File: src/rtl/duc_pkg.sv
// rtl/duc_pkg.sv - shared addresses, command codes, state encoding and status layout for the DUC scheduler
package duc_pkg;

    localparam logic [13:0] CMD_ADDR_DEF   = 14'd16000;
    localparam logic [13:0] SCHED_ADDR_DEF = 14'd16001;

    localparam logic [31:0] CMD_DL_START = 32'h0000_5555;
    localparam logic [31:0] CMD_DL_END   = 32'h0000_8888;
    localparam logic [31:0] CMD_GO       = 32'h0000_FFFF;

    typedef enum logic [2:0] {
        ST_IDLE     = 3'd0,
        ST_ISSUE    = 3'd1,
        ST_WAIT_ACK = 3'd2,
        ST_BUSY     = 3'd3,
        ST_GAP      = 3'd4
    } sched_state_t;

    localparam int CTL_ENABLE = 0;
    localparam int CTL_AUTO   = 1;
    localparam int CTL_SOFT   = 2;
    localparam int CTL_CLR    = 3;

    localparam int STAT_STATE_LSB = 0;
    localparam int STAT_PEND_LSB  = 4;
    localparam int STAT_DL_OK     = 8;
    localparam int STAT_OVF       = 9;
    localparam int STAT_ACK       = 10;
    localparam int STAT_WDOG      = 11;
    localparam int STAT_BUS       = 12;
    localparam int STAT_CNT_LSB   = 16;

    function automatic logic is_cmd_code(input logic [31:0] d);
        return (d == CMD_DL_START) || (d == CMD_DL_END) || (d == CMD_GO);
    endfunction

endpackage

File: src/rtl/duc_tx_sched.sv
// rtl/duc_tx_sched.sv - DUC burst scheduler sharing the local bus with host writes
module duc_tx_sched
    import duc_pkg::*;
#(
    parameter logic [13:0] CMD_ADDR    = CMD_ADDR_DEF,
    parameter logic [13:0] SCHED_ADDR  = SCHED_ADDR_DEF,
    parameter int          ACK_CYCLES  = 8,
    parameter logic [23:0] WDOG_CYCLES = 24'd4000000,
    parameter logic [15:0] GAP_CYCLES  = 16'd256
) (
    input  logic        lbs_clk,
    input  logic        rst_n,
    input  logic        host_we,
    input  logic [13:0] host_addr,
    input  logic [31:0] host_din,
    input  logic        tick_req,
    input  logic [31:0] duc_cmd_register,
    output logic        lbs_we,
    output logic [13:0] lbs_addr,
    output logic [31:0] lbs_din,
    output logic [31:0] sched_status,
    output logic        done_pulse,
    output logic        err_irq
);

    sched_state_t state, state_nxt;

    logic [2:0]  pending;
    logic [23:0] timer;
    logic [15:0] done_cnt;
    logic        enable, auto_mode, dl_active, dl_ok;
    logic        ovf_err, ack_err, wdog_err, bus_err;

    logic        host_sched, host_cmd, host_blocked, host_fwd, sched_we;
    logic        enable_nxt, soft_trig, clr_err;
    logic [1:0]  req_cnt;
    logic [3:0]  pend_sum;
    logic        pend_ovf;
    logic        issue, ack_timeout, wdog_timeout, burst_done;

    // Host always wins the bus; the scheduler only fills idle cycles.
    always_comb begin
        host_sched   = host_we && (host_addr == SCHED_ADDR);
        host_cmd     = host_we && (host_addr == CMD_ADDR);
        host_blocked = host_cmd && is_cmd_code(host_din) &&
                       ((state == ST_ISSUE) || (state == ST_WAIT_ACK) || (state == ST_BUSY));
        host_fwd     = host_we && !host_sched && !host_blocked;
        sched_we     = (state == ST_ISSUE) && !host_we;
        lbs_we       = host_fwd || sched_we;
        lbs_addr     = host_we ? host_addr : (sched_we ? CMD_ADDR : 14'd0);
        lbs_din      = host_we ? host_din  : (sched_we ? CMD_GO   : 32'd0);
    end

    always_comb begin
        enable_nxt = host_sched ? host_din[CTL_ENABLE] : enable;
        soft_trig  = host_sched && host_din[CTL_SOFT];
        clr_err    = host_sched && host_din[CTL_CLR];
        req_cnt    = {1'b0, tick_req & auto_mode} + {1'b0, soft_trig};
        pend_sum   = {1'b0, pending} - {3'b000, issue} + {2'b00, req_cnt};
        pend_ovf   = pend_sum > 4'd7;
    end

    always_comb begin
        state_nxt    = state;
        issue        = 1'b0;
        ack_timeout  = 1'b0;
        wdog_timeout = 1'b0;
        burst_done   = 1'b0;
        case (state)
            ST_IDLE: begin
                if (enable && (pending != 3'd0) && dl_ok) begin
                    issue     = 1'b1;
                    state_nxt = ST_ISSUE;
                end
            end
            ST_ISSUE: begin
                if (!host_we) state_nxt = ST_WAIT_ACK;
            end
            ST_WAIT_ACK: begin
                if (duc_cmd_register == CMD_GO) begin
                    state_nxt = ST_BUSY;
                end else if (timer == 24'(ACK_CYCLES - 1)) begin
                    ack_timeout = 1'b1;
                    state_nxt   = ST_GAP;
                end
            end
            ST_BUSY: begin
                if (duc_cmd_register == 32'd0) begin
                    burst_done = 1'b1;
                    state_nxt  = ST_GAP;
                end else if (timer == WDOG_CYCLES - 24'd1) begin
                    wdog_timeout = 1'b1;
                    state_nxt    = ST_GAP;
                end
            end
            ST_GAP: begin
                if (timer == {8'd0, GAP_CYCLES} - 24'd1) state_nxt = ST_IDLE;
            end
            default: state_nxt = ST_IDLE;
        endcase
    end

    always_ff @(posedge lbs_clk or negedge rst_n) begin
        if (!rst_n) begin
            state      <= ST_IDLE;
            timer      <= '0;
            pending    <= '0;
            enable     <= 1'b0;
            auto_mode  <= 1'b0;
            dl_active  <= 1'b0;
            dl_ok      <= 1'b0;
            ovf_err    <= 1'b0;
            ack_err    <= 1'b0;
            wdog_err   <= 1'b0;
            bus_err    <= 1'b0;
            done_cnt   <= '0;
            done_pulse <= 1'b0;
        end else begin
            state <= state_nxt;
            timer <= (state_nxt != state) ? 24'd0 : timer + 24'd1;

            if (host_sched) begin
                enable    <= host_din[CTL_ENABLE];
                auto_mode <= host_din[CTL_AUTO];
            end

            // Requests beyond 7 are dropped; disabling flushes the queue.
            if (!enable_nxt) pending <= '0;
            else if (pend_ovf) pending <= 3'd7;
            else pending <= pend_sum[2:0];

            if (host_cmd && host_fwd) begin
                if (host_din == CMD_DL_START) begin
                    dl_active <= 1'b1;
                    dl_ok     <= 1'b0;
                end else if ((host_din == CMD_DL_END) && dl_active) begin
                    dl_ok     <= 1'b1;
                    dl_active <= 1'b0;
                end
            end

            ovf_err  <= (ovf_err  & ~clr_err) | (enable_nxt & pend_ovf);
            ack_err  <= (ack_err  & ~clr_err) | ack_timeout;
            wdog_err <= (wdog_err & ~clr_err) | wdog_timeout;
            bus_err  <= (bus_err  & ~clr_err) | host_blocked;

            done_pulse <= burst_done;
            done_cnt   <= done_cnt + {15'd0, burst_done};
        end
    end

    always_comb begin
        sched_status                         = '0;
        sched_status[STAT_STATE_LSB +: 3]    = state;
        sched_status[STAT_PEND_LSB +: 3]     = pending;
        sched_status[STAT_DL_OK]             = dl_ok;
        sched_status[STAT_OVF]               = ovf_err;
        sched_status[STAT_ACK]               = ack_err;
        sched_status[STAT_WDOG]              = wdog_err;
        sched_status[STAT_BUS]               = bus_err;
        sched_status[STAT_CNT_LSB +: 16]     = done_cnt;
        err_irq = ovf_err | ack_err | wdog_err | bus_err;
    end

endmodule

File: config.mk
export PLATFORM = ihp-sg13g2
export DESIGN_NAME = duc_tx_sched
export DESIGN_NICKNAME = d
export VERILOG_FILES = /design/src/rtl/duc_pkg.sv /design/src/rtl/duc_tx_sched.sv
export SDC_FILE = /design/constraint.sdc
export NUM_CORES = 1
export LEC_CHECK = 0
export BUFFER_PORTS_ARGS = -buffer_cell sg13g2_buf_1
export CAP_MARGIN = 25
export CORE_ASPECT_RATIO = 0.6
export CORE_UTILIZATION = 46
export DETAILED_ROUTE_END_ITERATION = 8
export HOLD_SLACK_MARGIN = 0.12
export PLACE_DENSITY = 0.79
export SLEW_MARGIN = 15
export SYNTH_ARGS = -nofsm -noshare
export SYNTH_HDL_FRONTEND = slang
export SYNTH_SLANG_ARGS = --single-unit
File: constraint.sdc
create_clock -name lbs_clk -period 1.3 [get_ports lbs_clk]
set_input_delay 0.26 -clock lbs_clk [delete_from_list [all_inputs] [get_ports lbs_clk]]
set_output_delay 0.26 -clock lbs_clk [all_outputs]
set_load 0.05 [all_outputs]
==> summary.md, run 1 <==
| Metric | Value |
|---|---|
| Min Tclk post-route | 1600 ps |
| H-tree Lvls | 3 |
| Crit. End Element | flip-flop |
| Area of the multi-input gates | 3920 sq um |
| Static Leak | 306 nW |
| Cell taking the most area after synthesis | dfrbpq_1 |
| Dpl cell area | 9450 sq um |
| Largest net degree at the start of global routing | 9 |
| # clock sinks | 55 |
| Grt ovf | 0 |
| Worst-margin pin slew | 257 ps |
| Worst Path Arrival | 1650 ps |
| Post-synthesis cell type count | 33 |
| Cells on Worst Hold Path | 1 |
| Root buffer cell | buf_8 |
| Routed wire per std cell | 30.9 um |
| Peak supply drop | 0.0110 V |
| Number of global-route vias before repair | 4508 |
| Run status | finished, violations left |
| Critical path class | input port to flip-flop |
| Router iterations before antenna repair | 4 |
| Routed vias | 4825 |
| DRT antenna net count | 0 |
| Area Growth Syn to Fin | 66.4% |
| Failing checks | negative setup slack |
| CP max FO | 3 |
| Starting Density | 0.471 |
| Fmax | 626 MHz |
| Hold_ws | 267 ps |
| Clk slew on worst S/H paths | 30 ps |
| First-pass GRT wire length | 32.3 mm |
| Max-fanout violation count | 0 |
| Clock tree buffer depth | 2 |
| Fin worst setup slack | -298 ps |
| Final Hold Vio Count | 0 |
| Top cells by area, synth | dfrbpq_1 (41%), nor4_1 (6.4%), xnor2_1 (5.1%), a21o_1 (4.4%), nor4_2 (4.3%) |
| Critical path startpoint category | input port |
| Share of cells above drive strength 1 | 0.283 |
| Cell depth of the worst flop-to-flop path | 10 |
| TritonCTS Buffers | 9 |
| Top cell type's share of synthesized area | 0.409 |
| Final worst-path cycle share | 1.23 |
| Antenna cells | 0 |
| Sum of negative setup slack | -8730 ps |
| Power Dens Cells | 421 nW/um^2 |
| Final wirelength | 23.5 mm |
| Cells after Synth | 409 |
| Final Skew | 4.24 ps |
| Die extent in x | 189 um |
| Hold_sp | done_cnt[15] |
| Sequential-to-total area share from yosys stat | 0.409 |
| Vias per cell | 6.36 |
| Buffers on Ports | 157 |
| Synthesis-stage register bit count | 55 |
| Final setup vio count | 64 |
| Hold Crit Endpoint | done_cnt[15] |
| Skew-Pair Late Insertion Delay | 170 ps |
| Std-Cell Rows | 24 |
| Synthesized cell area | 6580 sq um |
| RSZ-0062 raised after global routing | true |
| Worst R2R Start | timer[12] |
| Reg2reg setup slack | -250 ps |
| Finished Cell Area | 11000 sq um |
| Syn Area/Cell | 16.1 sq um |
| Total track usage | 0.117 |
| Antenna violations before repair | 0 |
| R2R Path End | timer[8] |
| Worst relative slew slack | 0.898 |
| First DRT Iteration DRCs | 370 |
| DP Wirelength | 16.0 mm |
| CTS tree | done |
| Worst hold path type | flip-flop to flip-flop |
| Slew Viols, Final | 0 |
| Die height | 128 um |
| Max-cap viol count | 0 |
| Data required, critical path | 1350 ps |
| # IOs | 163 |
| Gpl congestion | 0.556 |
| # Taps | 0 |
| Util after Layout | 0.784 |
| Detailed-route DRC error count | 0 |
| FF/Latch Area | 2710 sq um |
| Core area | 14000 sq um |
| Die area | 24200 sq um |
| Fillcell total | 511 |
| Warnings from Yosys | 1 |
| Final-stage net count | 836 |
how the worst max path moves through the flow:
| stage | from | to | slack, ps |
|---|---|---|---|
| 2_1_floorplan | state[2] | done_cnt[12] | -140 |
| 3_3_place_gp | duc_cmd_register[26] | timer[11] | -320 |
| 3_5_place_dp | duc_cmd_register[26] | timer[5] | -390 |
| 4_1_cts | host_addr[4] | lbs_we | -180 |
| 5_1_grt | duc_cmd_register[29] | done_cnt[11] | -360 |
| 6_report | duc_cmd_register[29] | done_cnt[11] | -300 |
power by group:
group	internal [mW]	switching, mW
clock network	0.565	0.434
logic	0.491	0.542
registers	2.48	0.108
total	3.53	1.08
cell usage after synthesis:
cell type	number
or2_1	8
nand3_1	24
a21oi_1	7
a21o_1	23
nand2_1	28
nand4_1	22
a221oi_1	2
buf_2	4
xnor2_1	23
tielo	1
nor4_2	13
nor2b_1	4
buf_1	21
nor4_1	39
nand2_2	1
inv_1	7
buf_8	5
nand3b_1	1
nor3_2	2
and3_1	3
a22oi_1	4
buf_4	7
xor2_1	18
and4_1	10
nor3_1	11
nor2_1	17
or4_1	3
o21ai_1	9
dfrbpq_1	55
mux2_1	1
or3_1	1
and2_1	29
nand2b_1	6
routing by layer:
metal,wire length (um),vias to the layer above,track usage
Metal4,1940,13,0.0108
Metal5,41,-,0
Metal2,12300,2288,0.308
Metal1,-,2211,-
Metal3,9250,313,0.171
sequential cells by signal, summed over array words and instances (netlist names):
register and cells:
enable 1, wdog_err 1, done_cnt 16, state 3
auto_mode 1, pending 3, dl_ok 1, timer 24
ovf_err 1, ack_err 1, dl_active 1, bus_err 1
done_pulse 1
placed cells by master, fill, tap and decap left out, drive strengths merged:
cell / instances
a21o: 23
a21oi: 7
a221oi: 2
a22oi: 4
and2: 29
and3: 3
and4: 10
buf: 382
dfrbpq: 55
inv: 8
mux2: 1
nand2: 29
nand2b: 6
nand3: 24
nand3b: 1
nand4: 22
nor2: 17
nor2b: 4
nor3: 13
nor4: 52
o21ai: 9
or2: 8
or3: 1
or4: 3
tielo: 5
xnor2: 23
xor2: 18
worst max-delay path, stage by stage:
cell     delay (ps)
buf_2            60
nor4_2          160
nand4_1         210
buf_2           130
buf_4            80
or4_1           240
nor4_2          160
buf_2           150
nand3_1         100
xnor2_1         110
metrics by stage:
stage / power [mW] / setup WS (ps) / std cells
after floorplan: 2.99 / -143 / 413
after global placement: 3.42 / -323 / 698
after detailed placement: 3.47 / -389 / 698
after CTS: 4.51 / -184 / 754
after global routing: 4.75 / -361 / 759
final: 4.62 / -298 / 759
logic make-up (layout without fill, tap and decap cells):
kind of cell    Yosys count  count (layout)  share of synthesized area
other cells               1               5                    0.00110
xor+xnor                 41              41                     0.0904
flops                    55              55                      0.409
mux                       1               1                    0.00276
buf+inv                  44             390                     0.0678
simple gates            222             222                      0.351
compound gates           45              45                     0.0774
area by class of cell:
type                            instances  area share
Multi-Input combinational cell        309       0.358
Timing Repair Buffer                  367       0.364
Tie cell                                5     0.00331
Clock inverter                          1    0.000497
Inverter                                7     0.00397
Clock buffer                           15      0.0233
Sequential cell                        55       0.247
what timing repair did:
item | in CTS | in global routing
pin swaps | 36 | 57
setup endpoints to repair | 57 | 78
resized for setup | 71 | 67
hold buffers | 0 | 0
setup buffers | 46 | 24
No activity file was read; power rests on OpenSTA's default activity.
==> inputs of run 2 (changes only) <==
--- a/config.mk
+++ b/config.mk
@@ -6,12 +6,13 @@
 export NUM_CORES = 1
 export LEC_CHECK = 0
 export BUFFER_PORTS_ARGS = -buffer_cell sg13g2_buf_1
-export CAP_MARGIN = 25
+export CAP_MARGIN = 20
 export CORE_ASPECT_RATIO = 0.6
-export CORE_UTILIZATION = 46
+export CORE_UTILIZATION = 47
+export CTS_BUF_LIST = sg13g2_buf_4 sg13g2_buf_8
 export DETAILED_ROUTE_END_ITERATION = 8
 export HOLD_SLACK_MARGIN = 0.12
-export PLACE_DENSITY = 0.79
+export PLACE_DENSITY = 0.8
 export SLEW_MARGIN = 15
 export SYNTH_ARGS = -nofsm -noshare
 export SYNTH_HDL_FRONTEND = slang
==> run 2 against run 1 <==
The flow still finishes with violations (negative setup slack). Largest power group unchanged. Fmax down 5.1%. Register-to-register slack got worse by 130 ps. Hold slack improved by 11 ps.
==> summary.md, run 2 (synthesized netlist as in run 1, its figures left out) <==
| Metric | Value |
|---|---|
| Run status | finished, violations left |
| Failing checks | negative setup slack |
| Grt ovf | 0 (unchanged) |
| Clk slew on worst S/H paths | 30 ps (about the same) |
| First DRT Iteration DRCs | 436 (+18%) |
| Max-cap viol count | 0 (unchanged) |
| Fmax | 594 MHz (-5.1%) |
| Core area | 13200 sq um (-5.4%) |
| Min Tclk post-route | 1680 ps (+86.0 ps) |
| Power Dens Cells | 424 nW/um^2 (+0.67%) |
| Most common cell after layout, fill and taps aside | buf_1 |
| Vias per cell | 6.84 (+7.6%) |
| Area of the multi-input gates | 3880 sq um (-0.93%) |
| First-pass GRT wire length | 33.1 mm (+2.5%) |
| Fin worst setup slack | -384 ps (-86.0 ps) |
| Slew Viols, Final | 0 (unchanged) |
| WL Metal4 | 3.58 mm (+85%) |
| Root buffer cell | buf_8 |
| Static Leak | 269 nW (-12%) |
| Largest registers | timer x24, done_cnt x16 |
| Antenna violations before repair | 0 (unchanged) |
| Routed vias | 5170 (+7.2%) |
| Clock tree buffer depth | 2 (unchanged) |
| Area Growth Syn to Fin | 65.7% |
| Fillcell total | 403 (-21%) |
| Final setup vio count | 65 (+1.6%) |
| Starting Density | 0.498 (+0.0267) |
| Die height | 127 um (-0.78%) |
| CTS tree | done |
| Worst Path Arrival | 1700 ps (+50 ps) |
| Sum of negative setup slack | -13320 ps (-4590 ps) |
| FF/Latch Area | 2710 sq um (unchanged) |
| Largest register FFs | 24 (unchanged) |
| Max-fanout violation count | 0 (unchanged) |
| # clock sinks | 55 (unchanged) |
| RSZ-0062 raised after global routing | true |
| Final Skew | 3.73 ps (-0.508 ps) |
| WL Metal3 | 10.8 mm (+17%) |
| GR Util Metal4 | 0.00756 (-0.00323) |
| Detailed-route DRC error count | 0 (unchanged) |
| Std-Cell Rows | 23 (-4.2%) |
| H-tree Lvls | 3 (unchanged) |
| Gpl congestion | 0.605 (+8.8%) |
| Peak supply drop | 0.00705 V (-36%) |
| DRT antenna net count | 0 (unchanged) |
| Largest net degree at the start of global routing | 9 (unchanged) |
| Crit. End Element | flip-flop |
| # IOs | 163 (unchanged) |
| Final std cells w/o fill | 756 (-0.40%) |
| Number of global-route vias before repair | 4578 (+1.6%) |
| Die area | 23800 sq um (-1.6%) |
| DP Wirelength | 16.8 mm (+4.9%) |
| Router iterations before antenna repair | 4 (unchanged) |
| Worst hold path type | flip-flop to flip-flop |
| Final Hold Vio Count | 0 (unchanged) |
| Buffers on Ports | 157 (unchanged) |
| Final-stage net count | 833 (-0.36%) |
| Antenna cells | 0 (unchanged) |
| Grt peak-use layer | Metal2 |
| GR Util Metal2 | 0.310 (+0.00166) |
| Data required, critical path | 1310 ps (-40 ps) |
| Setup slack at placement | -330 ps (+58.6 ps) |
| Final wirelength | 26.6 mm (+13%) |
| Largest Register | timer |
| Wl on Metal2 | 12.1 mm (-0.91%) |
| Worst relative slew slack | 0.882 (-0.0154) |
| Critical path startpoint category | flip-flop |
| Placed Instances | 699 (+0.14%) |
| Grt Metal3 use | 0.188 (+0.0169) |
| CP max FO | 3 (unchanged) |
| Share of cells above drive strength 1 | 0.259 (-0.0240) |
| # Taps | 0 (unchanged) |
| Critical path class | flip-flop to flip-flop |
| Worst-margin pin slew | 296 ps (+38.7 ps) |
| Total track usage | 0.122 (+0.00453) |
| Skew-Pair Late Insertion Delay | 180 ps (about the same) |
| Final worst-path cycle share | 1.30 (+0.0662) |
| Most frequent cells in the layout | buf_1 (257), buf_8 (73), dfrbpq_1 (47) |
| TritonCTS Buffers | 9 (unchanged) |
| Die extent in x | 188 um (-0.87%) |
| Routed wire per std cell | 35.2 um (+14%) |
-- run 2: cell count changes in the layout (fill, tap and decap cells not counted), moves of 3 or more --
cell,change
buf_2,-18
buf_1,+6
buf_4,+4
buf_8,-3
inv_1,+5
-- run 2: what timing repair did --
| action | 4_1_cts | 5_1_grt |
|---|---|---|
| hold buffers | 0 | 0 |
| setup buffers | 21 | 78 |
| gates cloned | 0 | 0 |
| gates resized for setup | 63 | 56 |
| endpoints found under the setup margin | 69 | 80 |
| pin swaps | 34 | 52 |
-- run 2: cell type report --
type	instances	area share
timing repair buffer	364	0.366
multi-input combinational	309	0.356
sequential	55	0.248
clock buffer	9	0.0195
inverter	7	0.00416
clock inverter	7	0.00349
tie	5	0.00333
-- run 2: final timing paths --
kind                                 to  slack (ps)  cells past startpoint    startpoint
setup / recovery              timer[21]        -380                      7     timer[13]
hold / removal             done_cnt[15]         280                      1  done_cnt[15]
setup reg to reg              timer[21]        -380                      7     timer[13]
hold reg to reg            done_cnt[15]         280                      1  done_cnt[15]
max in group asynchronous     timer[11]         490                      3         rst_n
min in group asynchronous     timer[23]         450                      1         rst_n
-- run 2: layer usage --
layer | vias up | share of wire
Metal5 | - | 0.0050
Metal4 | 25 | 0.13
Metal3 | 510 | 0.40
Metal2 | 2426 | 0.46
Metal1 | 2209 | -
-- run 2: report_power, final --
part	switching (mW)	internal, mW
Sequential	0.0980	2.48
Combinational	0.585	0.495
Clock	0.447	0.527
Total	1.13	3.50
-- run 2: metrics by stage --
step                      cell area (sq um)  total power [mW]   util  hold slack (ps)
after global placement                 9480              3.42  0.717              267
final                                 10900              4.63  0.825              278
after floorplan                        6700              2.99      -              261
after detailed placement               9480              3.47  0.717              269
after global routing                  10900              4.77  0.825              291
after CTS                             10400              4.48  0.789              279
-- run 2: critical path: stages (launching register included) --
cell and delay [ps]:
dfrbpq_1 230, buf_1 140, nand4_1 170, nor4_2 210, and4_2 290, nand4_1 130, xor2_1 150, nor4_2 210
